--- config.mk ---
export PLATFORM = ihp-sg13g2
export DESIGN_NAME = keypad_scan
export DESIGN_NICKNAME = d
export VERILOG_FILES = /design/src/rtl/game_pkg.sv /design/src/rtl/keypad_tick_gen.sv /design/src/rtl/keypad_scan.sv
export SDC_FILE = /design/constraint.sdc
export NUM_CORES = 1
export LEC_CHECK = 0
export ABC_AREA = 0
export BUFFER_PORTS_ARGS = -buffer_cell sg13g2_buf_2
export CORE_AREA = 20 20 120 123
export DETAILED_ROUTE_END_ITERATION = 16
export DIE_AREA = 0 0 140 143
export GPL_TIMING_DRIVEN = 0
export PLACE_DENSITY_LB_ADDON = 0.25
export SLEW_MARGIN = 20
export SYNTH_ARGS = -nofsm -noshare
export SYNTH_HDL_FRONTEND = slang
export SYNTH_SLANG_ARGS = --single-unit
--- constraint.sdc ---
create_clock -name clk -period 3.5 [get_ports clk]
set_clock_uncertainty 0.2 [all_clocks]
set_input_delay 0.525 -clock clk [delete_from_list [all_inputs] [get_ports clk]]
set_output_delay 0.525 -clock clk [all_outputs]
set_load 0.01 [all_outputs]
--- src/rtl/game_pkg.sv ---
// game_pkg: key code constants, key code type and keypad FSM state enum.
package game_pkg;
  typedef logic [3:0] key_code_t;
  localparam key_code_t KEY_NONE = 4'd0;
  localparam key_code_t KEY_STAR = 4'd10;
  localparam key_code_t KEY_ZERO = 4'd11;
  localparam key_code_t KEY_HASH = 4'd12;
  typedef enum logic [1:0] {SCAN, DEB_PRESS, PRESSED, DEB_RELEASE} kp_state_t;
  // Row 3 lands on 10/11/12 naturally, giving '*', '0', '#'.
  function automatic key_code_t key_code(input logic [1:0] row, input logic [1:0] col);
    return key_code_t'({2'b00, row}) * 4'd3 + {2'b00, col} + 4'd1;
  endfunction
endpackage

--- src/rtl/keypad_tick_gen.sv ---
// keypad_tick_gen: column phase timer; strobes the last clock of each phase
// and of each three-column frame.
module keypad_tick_gen #(
  parameter int SCAN_DIV = 25000
) (
  input  logic       clk,
  input  logic       rst_n,
  output logic [1:0] col_o,
  output logic       phase_end_o,
  output logic       frame_end_o
);
  localparam int CW = $clog2(SCAN_DIV);
  logic [CW-1:0] cnt_q, cnt_d;
  logic [1:0]    col_q, col_d;
  assign phase_end_o = cnt_q == CW'(SCAN_DIV - 1);
  assign frame_end_o = phase_end_o && col_q == 2'd2;
  assign cnt_d = phase_end_o ? '0 : cnt_q + 1'b1;
  assign col_d = !phase_end_o ? col_q : col_q == 2'd2 ? 2'd0 : col_q + 2'd1;
  assign col_o = col_q;
  always_ff @(posedge clk or negedge rst_n)
    if (!rst_n) begin
      cnt_q <= '0;
      col_q <= 2'd0;
    end else begin
      cnt_q <= cnt_d;
      col_q <= col_d;
    end
endmodule

--- src/rtl/keypad_scan.sv ---
// keypad_scan: 3x4 keypad scanner with ghost rejection and debounce.
// Define KEYPAD_SCAN_REPEAT_EN to re-pulse key_valid while a key is held.
module keypad_scan
  import game_pkg::*;
#(
  parameter int SCAN_DIV        = 25000,
  parameter int DEBOUNCE_FRAMES = 8,
  parameter int REPEAT_FRAMES   = 200
) (
  input  logic       clk,
  input  logic       rst_n,
  output logic [2:0] key_col,
  input  logic [3:0] key_row,
  output logic [3:0] key_data,
  output logic       key_valid
);
  localparam int DW = $clog2(DEBOUNCE_FRAMES + 1);
  logic [1:0] col;
  logic       phase_end, frame_end;
  logic [3:0] row_s1_q, row_s2_q;
  logic       acc_any_q, acc_multi_q, any_d, multi_d, row_any, row_one;
  key_code_t  acc_code_q, code_d, frame_code, cand_q, key_data_q;
  logic [1:0] row_idx;
  kp_state_t  state_q;
  logic [DW-1:0] deb_q;
  logic       key_valid_q, fresh, press_ok, release_ok;
  int         deb_inc, press_cnt;

  keypad_tick_gen #(.SCAN_DIV(SCAN_DIV)) u_tick (
    .clk(clk), .rst_n(rst_n), .col_o(col), .phase_end_o(phase_end), .frame_end_o(frame_end)
  );

  assign key_col   = 3'b001 << col;
  assign key_data  = key_data_q;
  assign key_valid = key_valid_q;

  // Frame accumulation: a second key anywhere in the frame marks it as ghosted.
  assign row_any    = |row_s2_q;
  assign row_one    = row_any && ((row_s2_q & (row_s2_q - 4'd1)) == 4'd0);
  assign row_idx    = row_s2_q[0] ? 2'd0 : row_s2_q[1] ? 2'd1 : row_s2_q[2] ? 2'd2 : 2'd3;
  assign any_d      = acc_any_q | row_any;
  assign multi_d    = acc_multi_q | (row_any && (!row_one || acc_any_q));
  assign code_d     = row_any ? key_code(row_idx, col) : acc_code_q;
  assign frame_code = (any_d && !multi_d) ? code_d : KEY_NONE;

  assign fresh      = state_q == SCAN || frame_code != cand_q;
  assign deb_inc    = int'(deb_q) + 1;
  assign press_cnt  = fresh ? 1 : deb_inc;
  assign press_ok   = press_cnt >= DEBOUNCE_FRAMES;
  assign release_ok = (state_q == PRESSED ? 1 : deb_inc) >= DEBOUNCE_FRAMES;

  always_ff @(posedge clk or negedge rst_n)
    if (!rst_n) begin
      row_s1_q    <= '0;
      row_s2_q    <= '0;
      acc_any_q   <= 1'b0;
      acc_multi_q <= 1'b0;
      acc_code_q  <= KEY_NONE;
    end else begin
      row_s1_q <= key_row;
      row_s2_q <= row_s1_q;
      if (phase_end) begin
        acc_any_q   <= frame_end ? 1'b0 : any_d;
        acc_multi_q <= frame_end ? 1'b0 : multi_d;
        acc_code_q  <= frame_end ? KEY_NONE : code_d;
      end
    end

`ifdef KEYPAD_SCAN_REPEAT_EN
  localparam int RW = $clog2(REPEAT_FRAMES + 1);
  logic [RW-1:0] rep_q;
`else
  logic unused_repeat;
  assign unused_repeat = ^REPEAT_FRAMES;
`endif

  always_ff @(posedge clk or negedge rst_n)
    if (!rst_n) begin
      state_q     <= SCAN;
      cand_q      <= KEY_NONE;
      deb_q       <= '0;
      key_data_q  <= KEY_NONE;
      key_valid_q <= 1'b0;
`ifdef KEYPAD_SCAN_REPEAT_EN
      rep_q       <= '0;
`endif
    end else begin
      key_valid_q <= 1'b0;
      if (frame_end) begin
        case (state_q)
          SCAN, DEB_PRESS: begin
            if (frame_code == KEY_NONE) begin
              state_q <= SCAN;
            end else begin
              cand_q <= frame_code;
              deb_q  <= DW'(press_ok ? DEBOUNCE_FRAMES : press_cnt);
              if (press_ok) begin
                state_q     <= PRESSED;
                key_data_q  <= frame_code;
                key_valid_q <= 1'b1;
`ifdef KEYPAD_SCAN_REPEAT_EN
                rep_q       <= '0;
`endif
              end else begin
                state_q <= DEB_PRESS;
              end
            end
          end
          PRESSED, DEB_RELEASE: begin
            if (frame_code == KEY_NONE) begin
              deb_q <= DW'(release_ok ? DEBOUNCE_FRAMES : (state_q == PRESSED ? 1 : deb_inc));
              if (release_ok) begin
                state_q    <= SCAN;
                key_data_q <= KEY_NONE;
              end else begin
                state_q <= DEB_RELEASE;
              end
            end else if (state_q == DEB_RELEASE) begin
              state_q <= PRESSED;
`ifdef KEYPAD_SCAN_REPEAT_EN
              rep_q   <= '0;
`endif
            end else begin
`ifdef KEYPAD_SCAN_REPEAT_EN
              rep_q       <= (int'(rep_q) + 1 >= REPEAT_FRAMES) ? '0 : rep_q + 1'b1;
              key_valid_q <= int'(rep_q) + 1 >= REPEAT_FRAMES;
`endif
            end
          end
          default: state_q <= SCAN;
        endcase
      end
    end
endmodule

==> results of run 1 <==
## synth_stat cells, types with 7 or more instances
master	instances	area (um^2)
o21ai_1	23	209
nand3_1	9	81.6
mux2_1	9	163
nor2_1	33	240
a21oi_1	22	200
or2_1	7	63.5
nand2b_1	7	63.5
nand2_1	14	102
xnor2_1	7	102
inv_1	13	70.8
xor2_1	11	160
dfrbpq_1	46	2250
## stage by stage
stage	util, %	worst slack [ns]
detailed placement	48.8	1.13
global placement	47.7	1.28
finish	50.9	1.10
floorplan	-	1.68
global route	50.9	0.955
CTS	50.9	1.11
## routing by layer
layer / vias up / GRT usage [%] / wire length (um)
Metal2: 922 / 14.2 / 3860
Metal3: 29 / 8.45 / 3350
Metal5: - / 0 / 0
Metal1: 1059 / - / -
Metal4: 0 / 0 / 176
## power groups by stage
stage                     logic, mW  registers [mW]  clock network (mW)
final                        0.0510           0.706               0.213
after floorplan              0.0296           0.715                   0
after global routing         0.0562           0.705               0.239
after global placement       0.0445           0.715                   0
after detailed placement     0.0485           0.715                   0
after CTS                    0.0514           0.706               0.219
## how the worst max path moves through the flow
stage / to / slack (ns) / cells past startpoint
after floorplan: key_data[0] / 1.68 / 8
after global placement: key_data[1] / 1.28 / 9
after detailed placement: key_data[1] / 1.13 / 12
after CTS: key_data[1] / 1.11 / 12
after global routing: key_data[0] / 0.96 / 12
final: key_data[1] / 1.10 / 12
## timing repair
action	4_1_cts	5_1_grt
endpoints found under the hold margin	4	0
hold buffers	4	0
setup buffers	0	0
resized for setup	0	0
## layout make-up
cell class              count  area, um^2  share of cell area (%)
inverters                  16        92.5                    1.85
plain buffers              10         127                    2.54
clock buffers               9         131                    2.62
flip-flops and latches     46        2250                    45.1
repair buffers             31         285                    5.71
clock inverters             2        10.9                   0.218
multi-input cells         200        2090                    41.9
## registers in the layout, indices dropped and copies added, names as in the netlist
signal / count
acc_multi_q: 1
u_tick.cnt_q: 15
deb_q: 4
row_s2_q: 4
state_q: 2
key_valid: 1
acc_any_q: 1
key_data: 4
acc_code_q: 4
cand_q: 4
u_tick.col_o: 2
row_s1_q: 4
## worst register-to-register path: cells and delay by family, from the launching register on
kind	cells	stage delay, ns
buffers and inverters	5	0.58
and+or+nand+nor	4	0.78
AOI/OAI and AO/OA	2	0.34
muxes	1	0.20
DFF	1	0.19
## layout by cell type (no fill, tap or decap), types with 11 or more instances in the layout
master    count
o21ai_1      23
nand2_1      14
buf_4        11
buf_1        16
xor2_1       11
buf_2        17
nor2_1       33
inv_1        15
a21oi_1      22
dfrbpq_1     46
## cells by family (layout without fill, tap and decap cells)
family,after synthesis,count (layout)
AND/OR/NAND/NOR,114,114
AO/OA/AOI/OAI,59,59
flip-flops,46,46
buffers and inverters,26,68
XOR/XNOR,18,18
multiplexers,9,9
==> out/summary.txt, run 1 <==
Status = finished, final reports clean
Initial antenna violation count = 0
Crit path capture type = register
Post-detail-place hpwl = 5660 um
Reg-to-Reg Start = row_s2_q[1]
Max Cap Viol = 0
FF-to-FF setup slack = 1.10 ns
Worst Setup SP = row_s2_q[1]
Initial DRC count = 118
Layout cell share with drive strength beyond 1 = 13.7%
Clock period minus worst slack = 2.40 ns
CTS tree = done
Ys flop type = dfrbpq_1
I/O Buffers = 13
Slew @ Worst Pin = 0.361 ns
Worst Path Arrival = 2.31 ns
Synthesized area = 4570 um^2
Fin. max-slew vios = 0
Site Rows = 26
GPL Wtd Cong = 0.472
P_leak = 321 nW
Critical path launch point type = register
Internal power = 822 uW
FILL cells = 576
Top Ports = 14
Worst hold path type = register to register
Avg Cell Area, Syn = 16.8 um^2
Core area = 9810 um^2
Sequential area share after synthesis = 49.4%
Die ar. = 20,000 um^2
Vias in the first global route = 2,051
Fmax = 0.417 GHz
Setup Crit Path Kind = register to register
Die Ht = 143 um
Net Switching = 148 uW
Reg2reg path depth = 12
Crit-path cells = buf_8 > buf_1 > inv_1 > nor4_1 > nor4_2 > buf_4 > buf_1 > nand3b_1 > a22oi_1 > nand4_1 > a21oi_2 > mux2_1
Seq pwr share = 72.8%
Post-synthesis mux area share = 3.58%
Yosys reg bits = 46
Setup_tns = 0 ns
Largest stage delay, worst path = 0.30 ns
Clk slew on worst S/H paths = 0.05 ns
Main combinational cell family by area after synthesis = simple AND/OR/NAND/NOR gates
Critical path required time = 3.42 ns
Inst Count DP = 299
Hold path depth = 1
Total Power = 970 uW
Clock buffer depth = 2
Cells after Synth = 272
Synthesis warning total = 1
Switching power share of the total = 15.3%
Chip width = 140 um
Number of nets in the layout = 320
Finish-stage setup viols = 0
Global-route wire length before repair = 12,100 um
Ant diodes = 0
Detail-routed net length per standard cell = 23.5 um
Drt total wl = 7390 um
Total GRT Usage = 5.46%
Syn_nets = 278
Non-filler cells, final = 314
Initial cell density of the core = 46.5%
Xor/xnor cell area share of the yosys netlist = 5.72%
Final worst path period share = 68.5%
Hold EP = u_tick.cnt_q[1]
Clock root buffer = buf_4
TAP cells = 0
Largest net degree at the start of global routing = 9
Total congestion overflow = 0
R2R Path End = key_data[1]
Clock Power Share = 21.9%
Final ANT Viol Nets = 0
Worst slew margin = 85.6%
Remaining DRCs = 0
Combinational share of power = 5.3%
Critical-path top delay cell = nand4_1
Post-synthesis compound-gate area fraction = 12.9%
Fin. Hold Viols = 0
Pins over their fanout limit = 0
Clk sink count = 46
Vias per cell = 6.40
Beginning of the worst hold path = u_tick.cnt_q[1]
Worst-path maximum fanout = 8
Via count = 2,010
Maximum VDD drop = 4.62 mV
Total CTS buffers = 9
DRT Pass-1 Iters = 4
Layout area overhead = 9.34%
Area post-placement = 4780 um^2
Top cell by count, worst path = buf_1
Design Area, Final = 4990 um^2
H-tree levels = 3
Netlist cell types = 36
RSZ-0062 raised after global routing = false
Simple-gate portion of the synthesized area = 23.6%
Hold Worst Slack = 0.0825 ns
Clock latency on the worst-skew pair = 0.23 ns
WP buf/inv = 5
Crit path max-delay family = simple AND/OR/NAND/NOR gates
Pwr dens = 194 nW/um^2
Note: power is estimated with default switching activity, not from simulation.
==> run 2: changes to the inputs <==
Clock period 3.5 ns to 2 ns, I/O delays scaled along.
==> out/summary.txt, run 2 (synthesis results as in run 1) <==
Setup_tns = 0 ns (unchanged)
Pre-CTS setup slack = -0.373 ns (was 1.13 ns)
Total CTS buffers = 9 (unchanged)
Fmax = 0.504 GHz (was 0.417 GHz)
Critical path required time = 1.91 ns (was 3.42 ns)
RSZ-0062 raised after global routing = true (was false)
R2R Path End = key_data[1] (unchanged)
Drt total wl = 7900 um (was 7390 um)
Site Rows = 26 (unchanged)
Beginning of the worst hold path = u_tick.cnt_q[1] (unchanged)
DRT Pass-1 Iters = 4 (unchanged)
Final worst path period share = 99.2% (was 68.5%)
Worst-path maximum fanout = 8 (unchanged)
Die ar. = 20,000 um^2 (unchanged)
TAP cells = 0 (unchanged)
Initial antenna violation count = 0 (unchanged)
Clock buffer depth = 2 (unchanged)
Post-detail-place hpwl = 5660 um (unchanged)
Critical path launch point type = register (unchanged)
WL Metal3 = 3360 um (was 3350 um)
Setup Crit Path Kind = register to register (unchanged)
Non-filler cells, final = 347 (was 314)
Vias per cell = 6.28 (was 6.40)
Pins over their fanout limit = 0 (unchanged)
Layout cell share with drive strength beyond 1 = 20.2% (was 13.7%)
Reg2reg path depth = 13 (was 12)
DR WL Metal4 = 229 um (was 176 um)
FF-to-FF setup slack = 0.02 ns (was 1.10 ns)
Worst slew margin = 90.5% (was 85.6%)
Register Area = 2260 um^2 (was 2250 um^2)
Worst Setup SP = row_s2_q[1] (unchanged)
Clock period minus worst slack = 1.98 ns (was 2.40 ns)
Detail-routed net length per standard cell = 22.8 um (was 23.5 um)
Total congestion overflow = 0 (unchanged)
Via count = 2,180 (was 2,010)
Commonest cells after routing, fill and taps aside = dfrbpq_1 (43), buf_1 (35), nor2_1 (30) (was dfrbpq_1 (46), nor2_1 (33), o21ai_1 (23))
Area of the multi-input gates = 2170 um^2 (was 2090 um^2)
Die Ht = 143 um (unchanged)
Vias in the first global route = 2,156 (was 2,051)
Total GRT Usage = 5.58% (was 5.46%)
Leading cell type in the layout, fill and taps excluded = dfrbpq_1 (unchanged)
Max FFs per register = 15 (unchanged)
Hold EP = u_tick.cnt_q[1] (unchanged)
P_leak = 301 nW (was 321 nW)
Crit path capture type = register (unchanged)
Pwr dens = 317 nW/um^2 (was 194 nW/um^2)
Reg-to-Reg Start = row_s2_q[1] (unchanged)
FILL cells = 541 (was 576)
Slew @ Worst Pin = 0.238 ns (was 0.361 ns)
Finish-stage setup viols = 0 (unchanged)
GPL Wtd Cong = 0.472 (unchanged)
Worst Path Arrival = 1.90 ns (was 2.31 ns)
Clk slew on worst S/H paths = 0.05 ns (about the same)
Clock root buffer = buf_4 (unchanged)
Largest net degree at the start of global routing = 9 (unchanged)
Number of nets in the layout = 353 (was 320)
Most flops, register = u_tick.cnt_q (unchanged)
Chip width = 140 um (unchanged)
H-tree levels = 3 (unchanged)
Clock latency on the worst-skew pair = 0.23 ns (about the same)
Max Cap Viol = 0 (unchanged)
Ant diodes = 0 (unchanged)
Maximum VDD drop = 8.11 mV (was 4.62 mV)
CTS tree = done (unchanged)
Inst Count DP = 299 (unchanged)
Final WS setup = 0.0165 ns (was 1.10 ns)
Worst hold path type = register to register (unchanged)
Final ANT Viol Nets = 0 (unchanged)
Hold path depth = 1 (unchanged)
Total Power = 1.73 mW (was 970 uW)
Wl on Metal2 = 4300 um (was 3860 um)
Initial DRC count = 96 (was 118)
Layout area overhead = 19.7% (was 9.34%)
Core area = 9810 um^2 (unchanged)
Global-route wire length before repair = 12,600 um (was 12,100 um)
Hold Worst Slack = 0.0826 ns (was 0.0825 ns)
Area post-placement = 4780 um^2 (unchanged)
Status = finished, final reports clean (unchanged)
Remaining DRCs = 0 (unchanged)
Top Ports = 14 (unchanged)
Initial cell density of the core = 46.5% (unchanged)
Design Area, Final = 5460 um^2 (was 4990 um^2)
Clk sink count = 46 (unchanged)
Fin. Hold Viols = 0 (unchanged)
I/O Buffers = 13 (unchanged)
Final Core Density = 55.7% (was 50.9%)
Fin. max-slew vios = 0 (unchanged)
run 2: report_power, final:
part           internal [mW]  total, mW  switching (mW)
clock network          0.169      0.372           0.203
registers               1.23       1.24         0.00225
logic                 0.0604      0.124          0.0636
total                   1.46       1.73           0.269
run 2: how the worst max path moves through the flow:
| stage | cells past startpoint | end |
|---|---|---|
| after floorplan | 8 | key_data[0] |
| final | 13 | key_data[1] |
| after global routing | 13 | key_data[0] |
| after detailed placement | 12 | key_data[1] |
| after global placement | 9 | key_data[1] |
| after CTS | 10 | key_data[1] |
run 2: worst max-delay path, cell delays in order, from the launching register on:
cell and delay, ns:
dfrbpq_1 0.19, buf_8 0.08, buf_16 0.07, or2_1 0.10, nor4_2 0.05, nor4_2 0.17, buf_4 0.15, buf_1 0.09
nor2_2 0.05, xnor2_1 0.13, nand4_1 0.16, buf_4 0.12, a21oi_2 0.12, mux2_1 0.19
run 2: cell type report:
| class | count | area share, % |
|---|---|---|
| flip-flops and latches | 46 | 41.3 |
| multi-input cells | 200 | 39.7 |
| repair buffers | 64 | 12.0 |
| plain buffers | 10 | 2.69 |
| clock buffers | 9 | 2.39 |
| inverters | 16 | 1.73 |
| clock inverters | 2 | 0.199 |
run 2: metal layers:
metal / GRT usage (%) / share of wire (%) / vias to the layer above
Metal3: 8.96 / 43 / 57
Metal5: 0 / 0 / -
Metal1: - / - / 1131
Metal4: 0 / 2.9 / 0
Metal2: 14.0 / 54 / 992
run 2: what timing repair did:
action,CTS,global route
pin swaps,13,12
setup endpoints to repair,14,12
setup buffers,19,10
gates resized for setup,13,20
endpoints found under the hold margin,8,0
hold buffers,8,0
==> run 3: changes to the inputs <==
Settings changed: CORE_AREA 20 20 120 123 to 20 20 119 122, DIE_AREA 0 0 140 143 to 0 0 139 142, SETUP_SLACK_MARGIN set to 0.02, SYNTH_HIERARCHICAL set to 1.
==> out/summary.txt, run 3 <==
Clock latency on the worst-skew pair = 0.23 ns (about the same)
Ant diodes = 0 (unchanged)
Pwr dens = 314 nW/um^2 (was 317 nW/um^2)
Core area = 9670 um^2 (was 9810 um^2)
Synth area leaders = dfrbpq_1 (50%), nor2_1 (4.3%), nand2_1 (3.2%) (was dfrbpq_1 (49%), nor2_1 (5.2%), o21ai_1 (4.6%))
Pins over their fanout limit = 0 (unchanged)
Area of the multi-input gates = 2140 um^2 (was 2170 um^2)
Chip width = 139 um (was 140 um)
Metal3 usage = 8.18% (was 8.96%)
Synthesized area = 4510 um^2 (was 4570 um^2)
Leading cell type in the layout, fill and taps excluded = dfrbpq_1 (unchanged)
Wl on Metal2 = 4530 um (was 4300 um)
Clk slew on worst S/H paths = 0.04 ns (was 0.05 ns)
WL Metal3 = 3200 um (was 3360 um)
Ys flop type = dfrbpq_1 (unchanged)
Hold path depth = 0 (was 1)
Die Ht = 142 um (was 143 um)
Max Cap Viol = 0 (unchanged)
Worst hold path type = register to register (unchanged)
Hold Worst Slack = -0.00179 ns (was 0.0826 ns)
Clock buffer depth = 2 (unchanged)
Synthesis warning total = 4 (was 1)
Final worst path period share = 101% (was 99.2%)
Maximum VDD drop = 1.79 mV (was 8.11 mV)
Initial cell density of the core = 46.6% (was 46.5%)
Status = finished, violations left (was finished, final reports clean)
Syn_nets = 277 (was 278)
P_leak = 295 nW (was 301 nW)
Remaining DRCs = 0 (unchanged)
Clock root buffer = buf_4 (unchanged)
Avg Cell Area, Syn = 16.6 um^2 (was 16.8 um^2)
Cells after Synth = 271 (was 272)
Slew @ Worst Pin = 0.319 ns (was 0.238 ns)
GR Util Metal4 = 0% (unchanged)
Vias per cell = 6.46 (was 6.28)
Initial antenna violation count = 0 (unchanged)
CTS tree = done (unchanged)
Total GRT Usage = 5.68% (was 5.58%)
Total congestion overflow = 0 (unchanged)
Fin. Hold Viols = 1 (was 0)
Layout cell share with drive strength beyond 1 = 20.1% (was 20.2%)
Sequential area share after synthesis = 50.0% (was 49.4%)
Largest area contributor in the netlist = dfrbpq_1 (unchanged)
Drt total wl = 8310 um (was 7900 um)
Total Power = 1.71 mW (was 1.73 mW)
Netlist cell types = 34 (was 36)
Critical path required time = 1.91 ns (about the same)
Total CTS buffers = 9 (unchanged)
DRT Pass-1 Iters = 4 (unchanged)
Detail-routed net length per standard cell = 23.8 um (was 22.8 um)
Fmax = 0.497 GHz (was 0.504 GHz)
Crit path capture type = register (unchanged)
Fin. max-slew vios = 0 (unchanged)
TAP cells = 0 (unchanged)
Critical path launch point type = register (unchanged)
Worst-path maximum fanout = 8 (unchanged)
Final WS setup = -0.0132 ns (was 0.0165 ns)
FILL cells = 527 (was 541)
Most flops, register = u_tick/cnt_q (was u_tick.cnt_q)
Finish-stage setup viols = 2 (was 0)
Most common cell in the synthesized netlist = dfrbpq_1 (unchanged)
I/O Buffers = 13 (unchanged)
Vias in the first global route = 2,127 (was 2,156)
GPL Wtd Cong = 0.472 (about the same)
Clk sink count = 46 (unchanged)
Register Area = 2260 um^2 (about the same)
Worst slew margin = 87.3% (was 90.5%)
Final ANT Viol Nets = 0 (unchanged)
Site Rows = 26 (unchanged)
Max FFs per register = 15 (unchanged)
Layout area overhead = 20.6% (was 19.7%)
Via count = 2,255 (was 2,180)
Failing checks = hold timing, setup timing
Worst Path Arrival = 1.93 ns (was 1.90 ns)
Post-synth top area share = 50.0% (was 49.4%)
Global-route wire length before repair = 12,800 um (was 12,600 um)
Number of nets in the layout = 355 (was 353)
Post-detail-place hpwl = 5560 um (was 5660 um)
DR WL Metal4 = 553 um (was 229 um)
Commonest cells in the netlist = dfrbpq_1 (46), nor2_1 (27), nand2_1 (20) (was dfrbpq_1 (46), nor2_1 (33), o21ai_1 (23))
Die ar. = 19,700 um^2 (was 20,000 um^2)
Largest net degree at the start of global routing = 9 (unchanged)
Initial DRC count = 175 (was 96)
H-tree levels = 3 (unchanged)
Metal2 GRT Util = 15.6% (was 14.0%)
RSZ-0062 raised after global routing = true (unchanged)
Commonest cells after routing, fill and taps aside = dfrbpq_1 (41), buf_1 (39), nor2_1 (24) (was dfrbpq_1 (43), buf_1 (35), nor2_1 (30))
Setup Crit Path Kind = register to register (unchanged)
Clock period minus worst slack = 2.01 ns (was 1.98 ns)
Top Ports = 14 (unchanged)
Global routing's busiest layer = Metal2 (unchanged)
Yosys reg bits = 46 (unchanged)
Reg2reg path depth = 11 (was 13)
## run 3: cell types whose count changed after synthesis, sizes merged, moves of 5 or more
cell	previous run	this run
nor2	33	28
nand4	5	10
xor2	11	6
mux2	9	2
nor3	6	12
o21ai	23	15
nor2b	5	11
a21o	6	12
a22oi	3	8
a21oi	23	16
nand2	15	20
## run 3: critical path, cell delays in order (launching register included)
cell and delay, ns:
dfrbpq_2 0.22, buf_4 0.11, buf_8 0.08, nand4_1 0.15, and4_1 0.17, buf_8 0.09, or2_1 0.11, xnor2_1 0.11
nor3_2 0.17, nand4_1 0.17, a21o_2 0.19, a21o_1 0.13
## run 3: final timing paths
check | endpoint | startpoint | slack, ns
worst min register to register | row_s2_q[1] | row_s1_q[1] | -0.002
min in group asynchronous | key_data[3] | rst_n | 0.25
worst min-delay path | row_s2_q[1] | row_s1_q[1] | -0.002
worst max register to register | key_data[3] | row_s2_q[1] | -0.01
worst max-delay path | key_data[3] | row_s2_q[1] | -0.01
max in group asynchronous | acc_code_q[2] | rst_n | 1.05
## run 3: report_power, final
group          internal (mW)  switching, mW
Clock                  0.168          0.190
Combinational         0.0529         0.0550
Sequential              1.24        0.00391
## run 3: cells by family after synthesis
kind of cell,after synthesis,share of synthesized area (%)
AND/OR/NAND/NOR,126,25.7
AO/OA/AOI/OAI,57,13.6
flip-flops,46,50.0
buffers and inverters,24,4.71
XOR/XNOR,16,5.15
multiplexers,2,0.805
## run 3: routing by layer
metal	share of wire (%)	up-vias
Metal2	54	1029
Metal5	0.35	-
Metal1	-	1141
Metal3	38	83
Metal4	6.7	2
## run 3: layout make-up
class / count / share of cell area (%)
Clock inverter: 2 / 0.200
Inverter: 15 / 1.53
Clock buffer: 9 / 2.40
Sequential cell: 46 / 41.6
Timing Repair Buffer: 68 / 13.0
Multi-Input combinational cell: 201 / 39.3
Buffer: 8 / 1.97
## run 3: stage by stage
| step | setup WS (ns) | setup TNS (ns) | util [%] | cells | cell area, um^2 |
|---|---|---|---|---|---|
| after floorplan | 0.206 | 0 | - | 271 | 4510 |
| after global placement | -0.0875 | -0.237 | 47.9 | 284 | 4630 |
| after detailed placement | -0.256 | -1.86 | 49.3 | 303 | 4770 |
| after CTS | 0.0232 | 0 | 53.9 | 332 | 5210 |
| after global routing | -0.125 | -0.857 | 56.2 | 349 | 5440 |
| final | -0.0132 | -0.0193 | 56.2 | 349 | 5440 |
## run 3: timing repair
item	CTS	global route
gates resized for setup	23	20
pin swaps	15	29
hold buffers	6	0
setup buffers	12	20
setup endpoints to repair	13	17
endpoints found under the hold margin	6	0
